File: config.mk
export PLATFORM = asap7
export DESIGN_NAME = mips_multiciclo_ctrl
export DESIGN_NICKNAME = d
export VERILOG_FILES = /design/src/rtl/mips_multiciclo_ctrl.sv
export SDC_FILE = /design/constraint.sdc
export NUM_CORES = 1
export LEC_CHECK = 0
export BUFFER_PORTS_ARGS = -buffer_cell BUFx2_ASAP7_75t_R
export CORE_MARGIN = 2.5
export CORE_UTILIZATION = 55
export CORNER = WC
export CTS_BUF_LIST = BUFx4_ASAP7_75t_R
export DETAILED_ROUTE_END_ITERATION = 7
export PLACE_DENSITY = 0.91
export SYNTH_ARGS = -nofsm -noshare
export SYNTH_HDL_FRONTEND = slang
export SYNTH_SLANG_ARGS = --single-unit
File: constraint.sdc
# times in ps, capacitances in fF
create_clock -name clk -period 810 [get_ports clk]
set_input_delay 121.5 -clock clk [delete_from_list [all_inputs] [get_ports clk]]
set_output_delay 121.5 -clock clk [all_outputs]
set_load 0.5 [all_outputs]
File: src/rtl/mips_multiciclo_ctrl.sv
`default_nettype none
// ============================================================================
// Module      : mips_multiciclo_ctrl
// Description : Moore control sequencer for the shared-memory multi-cycle MIPS
//               datapath. It steps each instruction through fetch, decode,
//               execute, memory and writeback. It also waits on a memory ready
//               handshake, times out hung accesses, traps illegal opcodes and
//               counts retired instructions.
// Ports       :
//   clk, rst_n          clock (rising edge), async active-low reset
//   op                  IR[31:26], meaningful from DECODE onward
//   zero                ALU zero flag, qualifies pc_write_cond
//   mem_ready           memory access completes this cycle
//   pc_en               pc_write | (pc_write_cond & zero)
//   iord, mem_read,
//   mem_write, ir_write memory side strobes / address select
//   reg_write, reg_dst,
//   mem_to_reg          register bank write controls
//   alu_src_a/b, alu_op ALU operand selects and operation
//   pc_src              PC source select
//   illegal, bus_err    sticky trap flags
//   retired             completed instruction count (wraps)
//   state               current state encoding, for debug
// Revision    : 1.0 - initial release
// ============================================================================
module mips_multiciclo_ctrl #(
  parameter int unsigned WAIT_MAX = 8,
  parameter int unsigned CNT_W    = 32,
  parameter bit          HAS_JUMP = 1'b1
) (
  input  logic             clk,
  input  logic             rst_n,
  input  logic [5:0]       op,
  input  logic             zero,
  input  logic             mem_ready,
  output logic             pc_en,
  output logic             iord,
  output logic             mem_read,
  output logic             mem_write,
  output logic             ir_write,
  output logic             reg_write,
  output logic             reg_dst,
  output logic             mem_to_reg,
  output logic             alu_src_a,
  output logic [1:0]       alu_src_b,
  output logic [2:0]       alu_op,
  output logic [1:0]       pc_src,
  output logic             illegal,
  output logic             bus_err,
  output logic [CNT_W-1:0] retired,
  output logic [3:0]       state
);

  typedef enum logic [3:0] {
    S_IDLE   = 4'd0,
    S_FETCH  = 4'd1,
    S_DECODE = 4'd2,
    S_MEMADR = 4'd3,
    S_MEMRD  = 4'd4,
    S_MEMWB  = 4'd5,
    S_MEMWR  = 4'd6,
    S_EXEC   = 4'd7,
    S_ALUWB  = 4'd8,
    S_BRANCH = 4'd9,
    S_ADDIEX = 4'd10,
    S_ADDIWB = 4'd11,
    S_JUMP   = 4'd12,
    S_ERROR  = 4'd15
  } state_t;

  state_t           r_state;
  logic [7:0]       r_wait;
  logic [CNT_W-1:0] r_retired;
  logic             r_illegal;
  logic             r_bus_err;

  logic             w_pc_write;
  logic             w_pc_write_cond;
  logic             w_wait_hit;

  // The counter holds the number of cycles already spent without mem_ready, so
  // the last allowed cycle is the one where it equals WAIT_MAX-1. A mem_ready
  // in that same cycle still wins over the timeout.
  assign w_wait_hit = (r_wait == 8'(WAIT_MAX - 1));

  // r_wait defaults to zero every cycle and only counts while a memory state
  // is being held, which gives the clear-on-entry behaviour for free.
  always_ff @(posedge clk or negedge rst_n) begin
    if (!rst_n) begin
      r_state   <= S_IDLE;
      r_wait    <= 8'd0;
      r_retired <= '0;
      r_illegal <= 1'b0;
      r_bus_err <= 1'b0;
    end else begin
      r_wait <= 8'd0;
      case (r_state)
        S_IDLE: r_state <= S_FETCH;
        S_FETCH: begin
          if (mem_ready) begin
            r_state <= S_DECODE;
          end else if (w_wait_hit) begin
            r_state   <= S_ERROR;
            r_bus_err <= 1'b1;
          end else begin
            r_wait <= r_wait + 8'd1;
          end
        end
        S_DECODE: begin
          case (op)
            6'b100011, 6'b101011: r_state <= S_MEMADR;
            6'b000000:            r_state <= S_EXEC;
            6'b000100:            r_state <= S_BRANCH;
            6'b001000:            r_state <= S_ADDIEX;
            6'b000010: begin
              if (HAS_JUMP) begin
                r_state <= S_JUMP;
              end else begin
                r_state   <= S_ERROR;
                r_illegal <= 1'b1;
              end
            end
            default: begin
              r_state   <= S_ERROR;
              r_illegal <= 1'b1;
            end
          endcase
        end
        // Only lw/sw reach MEMADR; op[3] separates sw (101011) from lw (100011).
        S_MEMADR: r_state <= op[3] ? S_MEMWR : S_MEMRD;
        S_MEMRD: begin
          if (mem_ready) begin
            r_state <= S_MEMWB;
          end else if (w_wait_hit) begin
            r_state   <= S_ERROR;
            r_bus_err <= 1'b1;
          end else begin
            r_wait <= r_wait + 8'd1;
          end
        end
        S_MEMWR: begin
          if (mem_ready) begin
            r_state   <= S_FETCH;
            r_retired <= r_retired + CNT_W'(1);
          end else if (w_wait_hit) begin
            r_state   <= S_ERROR;
            r_bus_err <= 1'b1;
          end else begin
            r_wait <= r_wait + 8'd1;
          end
        end
        S_EXEC:   r_state <= S_ALUWB;
        S_ADDIEX: r_state <= S_ADDIWB;
        S_MEMWB, S_ALUWB, S_BRANCH, S_ADDIWB, S_JUMP: begin
          r_state   <= S_FETCH;
          r_retired <= r_retired + CNT_W'(1);
        end
        S_ERROR: r_state <= S_ERROR;
        default: r_state <= S_ERROR;
      endcase
    end
  end

  // Moore decode from the state register. ir_write/pc_write in FETCH are
  // additionally qualified by mem_ready so the IR and PC load exactly once.
  always_comb begin
    iord            = 1'b0;
    mem_read        = 1'b0;
    mem_write       = 1'b0;
    ir_write        = 1'b0;
    reg_write       = 1'b0;
    reg_dst         = 1'b0;
    mem_to_reg      = 1'b0;
    alu_src_a       = 1'b0;
    alu_src_b       = 2'b00;
    alu_op          = 3'b000;
    pc_src          = 2'b00;
    w_pc_write      = 1'b0;
    w_pc_write_cond = 1'b0;
    case (r_state)
      S_FETCH: begin
        mem_read   = 1'b1;
        alu_src_b  = 2'b01;
        ir_write   = mem_ready;
        w_pc_write = mem_ready;
      end
      S_DECODE: alu_src_b = 2'b11;
      S_MEMADR: begin
        alu_src_a = 1'b1;
        alu_src_b = 2'b10;
      end
      S_MEMRD: begin
        mem_read = 1'b1;
        iord     = 1'b1;
      end
      S_MEMWB: begin
        reg_write  = 1'b1;
        mem_to_reg = 1'b1;
      end
      S_MEMWR: begin
        mem_write = 1'b1;
        iord      = 1'b1;
      end
      S_EXEC: begin
        alu_src_a = 1'b1;
        alu_op    = 3'b010;
      end
      S_ALUWB: begin
        reg_write = 1'b1;
        reg_dst   = 1'b1;
      end
      S_BRANCH: begin
        alu_src_a       = 1'b1;
        alu_op          = 3'b001;
        w_pc_write_cond = 1'b1;
        pc_src          = 2'b01;
      end
      S_ADDIEX: begin
        alu_src_a = 1'b1;
        alu_src_b = 2'b10;
      end
      S_ADDIWB: reg_write = 1'b1;
      S_JUMP: begin
        w_pc_write = 1'b1;
        pc_src     = 2'b10;
      end
      default: ;
    endcase
  end

  assign pc_en   = w_pc_write | (w_pc_write_cond & zero);
  assign illegal = r_illegal;
  assign bus_err = r_bus_err;
  assign retired = r_retired;
  assign state   = r_state;

endmodule
`default_nettype wire

# --- Yosys cells after proc, flatten, opt, wreduce, memory -nomap -nowiden ---
# Cells that the tools add are included.
totals:
  register_bits: 46
  inputBits: 10
  out_inout_bits: 54
  elab_cells: 71
op_classes:
  addsub: 2
  eq_ne: 19
  muxes: 25
  bitwise_logic: 4
  reduce_logical: 16
op_table:
  columns: ["cell", "count"]
  rows:
  - ["one-hot mux 32 bit (2 select lines)", 1]
  - ["adder 32 x 1 -> 32 bit (second input constant)", 1]
  - ["two-way mux 32 bit", 1]
  - ["one-hot mux 4 bit (8 select lines)", 1]
  - ["two-way mux 8 bit", 3]
  - ["== test 4 bit (second input constant)", 5]
  - ["one-hot mux 4 bit (5 select lines)", 1]
  - ["== test 4 x 3 -> 1 bit (second input constant)", 4]
  - ["two-way mux 4 bit", 4]
  - ["== test 6 bit (second input constant)", 2]
  - ["OR reduction 6 bit", 2]
  - ["two-way mux 1 bit", 9]
  - ["adder 8 x 1 -> 8 bit (second input constant)", 1]
  - ["== test 4 x 2 -> 1 bit (second input constant)", 2]
  - ["== test 8 x 3 -> 1 bit (second input constant)", 1]
  - ["one-hot mux 2 bit (2 select lines)", 2]
  - ["OR reduction 2 bit", 4]
  - ["== test 6 x 2 -> 1 bit (second input constant)", 1]
  - ["== test 6 x 3 -> 1 bit (second input constant)", 1]
  - ["== test 6 x 4 -> 1 bit (second input constant)", 1]
  - ["logical NOT 6 bit", 1]
  - ["one-hot mux 2 bit (3 select lines)", 1]
  - ["OR reduction 3 bit", 2]
  - ["OR reduction 5 bit", 1]
  - ["other kinds (12)", 14]

# --- Longest topological paths before layout ---
# Gate-level depths: netlist of run 1.
logic_depth:
  depth_word: 4
  mapped_depth: 9
  mapped_depth_nobuf: 6

# --- Least setup slack after synthesis of run 1 ---
# No wires, ideal clock.
synth_timing:
  path_type: "register to register"
  startpoint: "reg r_retired[5] (netlist: retired[5])"
  endpoint: "reg r_retired[28] (netlist: retired[28])"
  setup_time_ps: 37.2
  arrival_time_ps: 437.0
  required_ps: 772.8
  setup_slack_ps: 335.8
  stages_incl_launch_ff: 7
  n_path_buf: 0
  synth_period_minus_slack_ps: 474.2
  cell_sequence: "DFFASRHQNx1 -> OR4x1 -> OR2x2 -> OR4x1 -> AO21x2 -> OR5x1 -> XNOR2x1"
synth_between:
  elab_chain_cells: 3
synth_rtl:
  columns: ["item", "line", "text"]
  rows:
  - ["from (decl)", "73", "logic [CNT_W-1:0] r_retired;"]
  - ["from (signal assigned)", "144", "r_retired <= r_retired + CNT_W'(1);"]
  - ["from (signal assigned)", "156", "r_retired <= r_retired + CNT_W'(1);"]
  - ["adder 32 x 1 -> 32 bit *", "144, 156", null]
  - ["two-way mux 32 bit", "142", "if (mem_ready) begin"]
  - ["one-hot mux 32 bit (2 select lines) *", "97", "case (r_state)"]
# Mark *: on every way between the ends. The rest lies on a longest branch, timed or not. The select of a mux whose other input is x is not followed.
# A chain may end at the register's enable or synchronous reset.

# --- Worst setup path in the final report of run 1 ---
layout_timing:
  startpoint: "reg r_state[0] (netlist: state[0])"
  endpoint: "out alu_src_a"
layout_between:
  elab_chain_cells: 3
  word_cells_on_any_way: 6
  cone_classes: "4 x eq/ne; 1 x mux; 1 x reduce/logical"
layout_rtl:
  columns: ["item", "line", "text"]
  rows:
  - ["from (decl)", "71", "state_t r_state;"]
  - ["from (signal assigned)", "130", "S_MEMADR: r_state <= op[3] ? S_MEMWR : S_MEMRD;"]
  - ["== test 4 bit (tied with other cells)", "180", "case (r_state)"]
  - ["OR reduction 4 bit (no line) *", null, null]
  - ["two-way mux 1 bit *", "180", null]
  - ["to (decl)", "44", "output logic alu_src_a,"]
# Mark *: on every way between the ends. The rest lies on a longest branch, timed or not.

==> results.sh, run 1 <==
export IMPL_dr_first_iter_drc_count=122
export IMPL_synth_most_common_cell="DFFASRHQNx1"
export IMPL_reg2reg_to="retired[15]"
export IMPL_grt_overflow=0
export IMPL_setup_viol=0
export IMPL_clkPwrFrac=0.156
export IMPL_worst_pin_slew_ps=241
export IMPL_crit_end="alu_src_a"
export IMPL_final_hold_viol_count=0
export IMPL_max_slew_margin_rel=0.247
export IMPL_via_per_inst=6.48
export IMPL_arrival_ps=483
export IMPL_path_max_fanout=13
export IMPL_drc=0
export IMPL_grt_max_degree=26
export IMPL_layout_drive_gt1_share=0.356
export IMPL_power_switching_mw=0.0656
export IMPL_total_power_mw=0.179
export IMPL_insertion_delay_ps=82
export IMPL_grt_util_all_layers=0.0544
export IMPL_synthFlopType="DFFASRHQNx1"
export IMPL_regToRegSetupSlack_ps=208
export IMPL_synth_top_area_cell="DFFASRHQNx1"
export IMPL_clk_pin_slew_worst_paths_ps=40
export IMPL_post_route_min_period_ps=604
export IMPL_routedWlPerCell_um=1.88
export IMPL_postSynth_asyncResetShare=1.00
export IMPL_synth_distinct_cells=29
export IMPL_path_class="flop to output port"
export IMPL_vdd_drop_max_mv=1.26
export IMPL_final_nets=394
export IMPL_ys_ff_latch=46
export IMPL_rows=30
export IMPL_status="completed"
export IMPL_ant_nets=0
export IMPL_period_share=0.746
export IMPL_cts_buffers_inserted=5
export IMPL_reg2regPathDepth=6
export IMPL_synth_area_um2=40.1
export IMPL_worstHoldPathType="primary input to async pin"
export IMPL_cts_tree="built"
export IMPL_area_growth_pct=19.5
export IMPL_dieArea_um2=183
export IMPL_skew_ps=6.24
export IMPL_syn_avg_cell_area_um2=0.141
export IMPL_io_pins=64
export IMPL_fin_setup_tns_ps=0
export IMPL_fp_dieW_um=13.5
export IMPL_rsz0062_at_grt="false"
export IMPL_grt_pass1_wl_um=1310
export IMPL_pre_cts_ws_ps=223
export IMPL_n_fill_cell=352
export IMPL_leakagePower_nw=530
export IMPL_p_comb_frac=0.449
export IMPL_cp_required_ps=689
export IMPL_r2r_start="state[0]"
export IMPL_p_int_mw=0.113
export IMPL_p_sw_frac=0.366
export IMPL_cts_buffer_depth=2
export IMPL_drt_total_wl_um=836
export IMPL_yosys_top_cells_count="DFFASRHQNx1 (46), INVx1 (43), OR3x1 (24), OR4x1 (24), XNOR2x2 (23)"
export IMPL_end_kind="output port"
export IMPL_routabilityCongestion=0.557
export IMPL_clock_sinks=46
export IMPL_dieHeight_um=13.5
export IMPL_cap_violations=0
export IMPL_worst_setup_path_start_kind="flop"
export IMPL_root_buffer="BUFx4"
export IMPL_portBuffers=62
export IMPL_cp_startpoint="state[0]"
export IMPL_synth_top_cell_area_share=0.434
export IMPL_vias=2884
export IMPL_synth_cells=285
export IMPL_holdBufCountCts=0
export IMPL_power_frac_seq=0.395
export IMPL_first_pass_iters=4
export IMPL_power_density_nw_per_um2=3740
export IMPL_synth_warnings=1
export IMPL_cts_setup_buffers=0
export IMPL_fin_ws_ps=206
export IMPL_start_util=0.585
export IMPL_max_freq_ghz=1.66
export IMPL_antenna_cells=0
export IMPL_coreArea_um2=68.7
export IMPL_yosysSeqAreaShare=0.434
export IMPL_synthTopCellsByArea="DFFASRHQNx1 (43%), XNOR2x2 (9.2%), OR4x1 (6.1%)"
export IMPL_htree_num_levels=2
export IMPL_dp_hpwl_um=679
export IMPL_grt_pass1_vias=2593
export IMPL_drv_slew=0
export IMPL_cts_resized=0
area by class of cell:
type / instances / area [um2] / area share
Tap cell: 60 / 1.75 / 0.0365
Clock buffer: 6 / 0.612 / 0.0128
Inverter: 44 / 1.94 / 0.0404
Sequential cell: 46 / 17.4 / 0.364
Clock inverter: 2 / 0.160 / 0.00334
Multi-Input combinational cell: 177 / 19.4 / 0.405
Timing Repair Buffer: 63 / 4.59 / 0.0957
Tie cell: 47 / 2.06 / 0.0429
per-stage QoR:
stage / util / hold WS [ps] / cell area [um2] / std cells
floorplan: - / 93.3 / 42.1 / 330
global placement: 0.687 / 98.5 / 47.2 / 437
detailed placement: 0.687 / 99.1 / 47.2 / 437
CTS: 0.699 / 51.5 / 48.0 / 445
global route: 0.699 / 51.4 / 48.0 / 445
finish: 0.699 / 50.3 / 48.0 / 445
metal layers:
metal | global-route usage | wire length, um | vias up
M7 | 0 | 0 | -
M6 | 0 | 0 | 0
M5 | 0.0169 | 39 | 0
M4 | 0.0256 | 118 | 38
M3 | 0.109 | 404 | 205
M2 | 0.113 | 274 | 1556
M1 | - | - | 1085
state kept, by name (all words and copies together) (netlist names):
| signal | cells |
|---|---|
| bus_err | 1 |
| illegal | 1 |
| retired | 32 |
| r_wait | 8 |
| state | 4 |
power groups by stage:
stage / clock network [mW] / logic, mW / registers [mW]
floorplan: 0 / 0.0683 / 0.0651
CTS: 0.0285 / 0.0815 / 0.0707
finish: 0.0280 / 0.0805 / 0.0708
detailed placement: 0 / 0.0813 / 0.0720
global placement: 0 / 0.0804 / 0.0717
global route: 0.0301 / 0.0856 / 0.0719
worst min path at each step:
| stage | startpoint | end | slack (ps) |
|---|---|---|---|
| after detailed placement | bus_err | bus_err | 99 |
| after CTS | rst_n | retired[29] | 52 |
| after global placement | bus_err | bus_err | 99 |
| final | rst_n | retired[31] | 50 |
| after floorplan | rst_n | bus_err | 93 |
| after global routing | rst_n | retired[29] | 51 |
cells by family after synthesis:
| kind of cell | Yosys count | synth area share |
|---|---|---|
| and+or+nand+nor | 112 | 0.259 |
| AOI/OAI and AO/OA | 29 | 0.0774 |
| other | 2 | 0.00218 |
| xor gates and xnor gates | 36 | 0.147 |
| buffers and inverters | 60 | 0.0795 |
| DFF | 46 | 0.434 |
worst max-delay path: stages, from the launching register on:
cell	delay, ps
DFFASRHQNx1	156
INVx1	71
AND2x2	59
OR2x2	42
AO22x1	39
BUFx2	31
placed cells by master (no fill, tap or decap), drive strengths merged, types with 5 or more instances in the layout:
master	synthesis	layout
TIEHI	1	46
AO21	10	10
OAI21	5	5
OR3	24	24
AND2	18	18
OR4	24	24
NOR2	7	7
BUF	16	69
XNOR2	32	32
AND3	16	16
OR2	8	8
DFFASRHQN	46	46
OR5	6	6
INV	44	46
OA21	7	7
Note: power is estimated with default switching activity, not from simulation.
==> run 2, diff against run 1 <==
- clock period: 810 -> 630 ps (I/O delays scaled with it)
==> run 2 against run 1 <==
Effect of this change: sequential power is 24% higher; largest power group unchanged; worst hold slack got worse by 13 ps; clock power up 24%; core utilization grew 0.47 points; critical path depth increased by 1; via count grew 1.8%; routed wire length rose by 2.4%; cell count increased by 1.1%; combinational power increased by 35%; highest routed layer unchanged; die area did not move; total power is 29% higher.
==> results.sh, run 2 (synthesized netlist as in run 1, its figures left out) <==
export IMPL_path_max_fanout=10
export IMPL_worstHoldPathType="primary input to async pin"
export IMPL_antenna_cells=0
export IMPL_grt_util_all_layers=0.0567
export IMPL_portBuffers=62
export IMPL_first_pass_iters=4
export IMPL_p_comb_frac=0.471
export IMPL_htree_num_levels=2
export IMPL_end_kind="output port"
export IMPL_holdBufCountCts=0
export IMPL_grt_pass1_vias=2722
export IMPL_dieArea_um2=183
export IMPL_cts_resized=0
export IMPL_pre_cts_ws_ps=94.2
export IMPL_post_route_min_period_ps=567
export IMPL_insertion_delay_ps=83
export IMPL_max_freq_ghz=1.76
export IMPL_worst_pin_slew_ps=216
export IMPL_register_area_um2=17.4
export IMPL_placed_cells=442
export IMPL_root_buffer="BUFx4"
export IMPL_cts_tree="built"
export IMPL_rsz0062_at_grt="false"
export IMPL_skew_ps=5.85
export IMPL_drc=0
export IMPL_routabilityCongestion=0.573
export IMPL_grt_overflow=0
export IMPL_vias=2936
export IMPL_largest_reg_flops=32
export IMPL_dp_hpwl_um=700
export IMPL_clk_pin_slew_worst_paths_ps=40
export IMPL_power_switching_mw=0.0858
export IMPL_final_hold_viol_count=0
export IMPL_ant_nets=0
export IMPL_routedWlPerCell_um=1.90
export IMPL_critPathMaxStageDelay_ps=126
export IMPL_whs_ps=37.0
export IMPL_layout_drive_gt1_share=0.364
export IMPL_cts_buffer_depth=2
export IMPL_status="completed"
export IMPL_p_int_mw=0.145
export IMPL_fin_setup_tns_ps=0
export IMPL_clock_sinks=46
export IMPL_clkPwrFrac=0.150
export IMPL_grt_max_degree=32
export IMPL_io_pins=64
export IMPL_grt_pass1_wl_um=1360
export IMPL_coreArea_um2=68.7
export IMPL_multi_input_area_um2=19.4
export IMPL_max_slew_margin_rel=0.326
export IMPL_arrival_ps=472
export IMPL_layout_common_cells="BUFx2 (67), DFFASRHQNx1 (46), TIEHIx1 (46), INVx1 (43)"
export IMPL_stdcell_count=450
export IMPL_cts_buffers_inserted=5
export IMPL_path_cells="BUFx2 > INVx1 > AND2x2 > AND3x1 > OR3x1 > BUFx2"
export IMPL_leakagePower_nw=536
export IMPL_fp_dieW_um=13.5
export IMPL_rows=30
export IMPL_dr_first_iter_drc_count=92
export IMPL_power_density_nw_per_um2=4790
export IMPL_drv_slew=0
export IMPL_power_frac_seq=0.379
export IMPL_utilization=0.703
export IMPL_p_sw_frac=0.371
export IMPL_n_fill_cell=365
export IMPL_setup_viol=0
export IMPL_layout_cells_most_common="BUFx2"
export IMPL_vdd_drop_max_mv=1.48
export IMPL_area_growth_pct=20.3
export IMPL_worst_setup_path_start_kind="flop"
export IMPL_drt_total_wl_um=856
export IMPL_cp_common_cell="BUFx2"
export IMPL_fin_area_um2=48.3
export IMPL_dpl_cell_area_um2=47.6
export IMPL_cts_setup_buffers=0
export IMPL_fin_ws_ps=63.3
export IMPL_dieHeight_um=13.5
export IMPL_final_nets=399
export IMPL_cap_violations=0
export IMPL_cp_required_ps=536
export IMPL_start_util=0.585
export IMPL_total_power_mw=0.232
export IMPL_via_per_inst=6.52
export IMPL_path_class="flop to output port"
export IMPL_worst_path_max_delay_cell="DFFASRHQNx1"
export IMPL_period_share=0.899
[run 2: worst max-delay path, delay by kind of cell (launching register included)]
family	cells	cell delay [ps]
buffers and inverters	3	139
and+or+nand+nor	3	122
DFF	1	126
[run 2: final cells by class]
| class | instances | area share |
|---|---|---|
| inverter | 44 | 0.0402 |
| sequential | 46 | 0.361 |
| clock buffer | 5 | 0.0106 |
| tap | 60 | 0.0362 |
| clock inverter | 3 | 0.00423 |
| multi-input combinational | 177 | 0.402 |
| tie | 47 | 0.0426 |
| timing repair buffer | 68 | 0.103 |
[run 2: power groups by stage]
stage / Combinational [mW] / Sequential [mW] / Clock, mW
after floorplan: 0.0877 / 0.0837 / 0
after global placement: 0.109 / 0.0890 / 0
after detailed placement: 0.110 / 0.0896 / 0
after CTS: 0.110 / 0.0878 / 0.0348
after global routing: 0.116 / 0.0891 / 0.0369
final: 0.109 / 0.0878 / 0.0346
[run 2: routing by layer]
metal | share of wire | global-route usage | wire [um] | up-vias
M1 | - | - | - | 1097
M7 | 0 | 0 | 0 | -
M5 | 0.046 | 0.0189 | 39 | 0
M4 | 0.14 | 0.0262 | 122 | 37
M2 | 0.31 | 0.114 | 266 | 1563
M6 | 0 | 0 | 0 | 0
M3 | 0.50 | 0.117 | 428 | 239
[run 2: final timing paths]
| check | slack, ps | cells after the start | startpoint | endpoint |
|---|---|---|---|---|
| hold / removal | 37 | 1 | rst_n | retired[30] |
| max in group asynchronous | 441 | 2 | rst_n | retired[4] |
| min in group clk | 99 | 2 | bus_err | bus_err |
| setup reg to reg | 80 | 7 | state[0] | retired[23] |
| hold reg to reg | 99 | 2 | bus_err | bus_err |
| setup / recovery | 63 | 6 | state[3] | pc_en |
==> run 3, diff against run 2 <==
==> constraint.sdc (replaced) <==
# times in ps, capacitances in fF
create_clock -name clk -period 630 [get_ports clk]
set_input_delay 126 -clock clk [delete_from_list [all_inputs] [get_ports clk]]
set_output_delay 126 -clock clk [all_outputs]
set_load 0.5 [all_outputs]
==> run 3 against run 2 <==
Effect of this change: fmax shrank 2.5%; die area is the same; non-clock buffer count stayed put.
==> results.sh, run 3 (synthesized netlist as in run 1, its figures left out) <==
export IMPL_placed_cells=442
export IMPL_clock_sinks=46
export IMPL_p_comb_frac=0.473
export IMPL_layout_common_cells="BUFx2 (67), DFFASRHQNx1 (46), TIEHIx1 (46), INVx1 (43)"
export IMPL_insertion_delay_ps=82
export IMPL_dieHeight_um=13.5
export IMPL_htree_num_levels=2
export IMPL_routabilityCongestion=0.570
export IMPL_status="completed"
export IMPL_power_density_nw_per_um2=4790
export IMPL_power_switching_mw=0.0857
export IMPL_fp_dieW_um=13.5
export IMPL_utilization=0.704
export IMPL_dpl_cell_area_um2=47.6
export IMPL_holdBufCountCts=0
export IMPL_vias=2913
export IMPL_fin_area_um2=48.3
export IMPL_end_kind="output port"
export IMPL_routedWlPerCell_um=1.91
export IMPL_leakagePower_nw=538
export IMPL_vdd_drop_max_mv=1.59
export IMPL_final_nets=399
export IMPL_worst_setup_path_start_kind="flop"
export IMPL_skew_ps=6.24
export IMPL_period_share=0.923
export IMPL_max_slew_margin_rel=0.185
export IMPL_fin_setup_tns_ps=0
export IMPL_first_pass_iters=2
export IMPL_root_buffer="BUFx4"
export IMPL_coreArea_um2=68.7
export IMPL_clk_pin_slew_worst_paths_ps=40
export IMPL_cp_required_ps=504
export IMPL_start_util=0.585
export IMPL_grt_max_degree=40
export IMPL_power_frac_seq=0.380
export IMPL_largest_reg_flops=32
export IMPL_p_int_mw=0.145
export IMPL_dieArea_um2=183
export IMPL_stdcell_count=450
export IMPL_drc=0
export IMPL_p_sw_frac=0.370
export IMPL_ant_nets=0
export IMPL_grt_overflow=0
export IMPL_cts_buffers_inserted=5
export IMPL_rows=30
export IMPL_drt_total_wl_um=861
export IMPL_layout_cells_most_common="BUFx2"
export IMPL_crit_buf_inv=3
export IMPL_via_per_inst=6.47
export IMPL_grt_pass1_wl_um=1360
export IMPL_grt_util_all_layers=0.0564
export IMPL_critPathTopFamily="flip-flops"
export IMPL_path_class="flop to output port"
export IMPL_cts_buffer_depth=2
export IMPL_area_growth_pct=20.4
export IMPL_total_power_mw=0.232
export IMPL_dr_first_iter_drc_count=71
export IMPL_final_hold_viol_count=0
export IMPL_drv_slew=0
export IMPL_worst_path_max_delay_cell="DFFASRHQNx1"
export IMPL_worst_pin_slew_ps=261
export IMPL_portBuffers=62
export IMPL_arrival_ps=455
export IMPL_cts_tree="built"
export IMPL_antenna_cells=0
export IMPL_path_max_fanout=9
export IMPL_post_route_min_period_ps=581
export IMPL_cts_resized=0
export IMPL_max_freq_ghz=1.72
export IMPL_cp_common_cell="INVx1"
export IMPL_rsz0062_at_grt="false"
export IMPL_layout_drive_gt1_share=0.364
export IMPL_cap_violations=0
export IMPL_grt_pass1_vias=2732
export IMPL_path_cells="INVx1 > AND2x2 > OR2x2 > INVx1 > AO21x1 > BUFx2"
export IMPL_dp_hpwl_um=701
export IMPL_cts_setup_buffers=0
export IMPL_setup_viol=0
export IMPL_worstHoldPathType="primary input to async pin"
export IMPL_io_pins=64
export IMPL_critPathMaxStageDelay_ps=140
export IMPL_clkPwrFrac=0.147
## run 3: power groups by stage
stage                     logic, mW  clock network, mW  registers, mW
final                         0.110             0.0341         0.0880
after global routing          0.117             0.0365         0.0890
after CTS                     0.111             0.0344         0.0879
after detailed placement      0.110                  0         0.0897
after global placement        0.109                  0         0.0891
after floorplan              0.0877                  0         0.0837
## run 3: metrics by stage
step	hold WS, ps	setup slack [ps]
final	89.0	48.7
after global routing	92.6	29.3
after global placement	98.9	102
after floorplan	96.9	156
after CTS	93.7	48.5
after detailed placement	102	92.2
## run 3: area by class of cell
type                            instances  area (um2)
Multi-Input combinational cell        177        19.4
Timing Repair Buffer                   68        5.03
Inverter                               44        1.94
Tie cell                               47        2.06
Sequential cell                        46        17.4
Clock inverter                          3       0.204
Clock buffer                            5       0.510
Tap cell                               60        1.75
Fill cell                             369        20.3
## run 3: routing by layer
layer  GRT usage  routed length (um)  vias to the layer above
M4        0.0260                 119                       38
M2         0.113                 276                     1562
M7             0                   0                        -
M1             -                   -                     1096
M6             0                   0                        0
M5        0.0158                  35                        0
M3         0.119                 429                      217
## run 3: path summary, 6_finish.rpt
path | depth (start not counted) | start | slack, ps | end
max | 6 | state[0] | 49 | reg_write
min | 1 | rst_n | 89 | retired[30]
max reg2reg | 7 | state[0] | 79 | retired[23]
min reg2reg | 2 | bus_err | 101 | bus_err
max in group asynchronous | 2 | rst_n | 387 | r_wait[2]
min in group clk | 2 | bus_err | 101 | bus_err
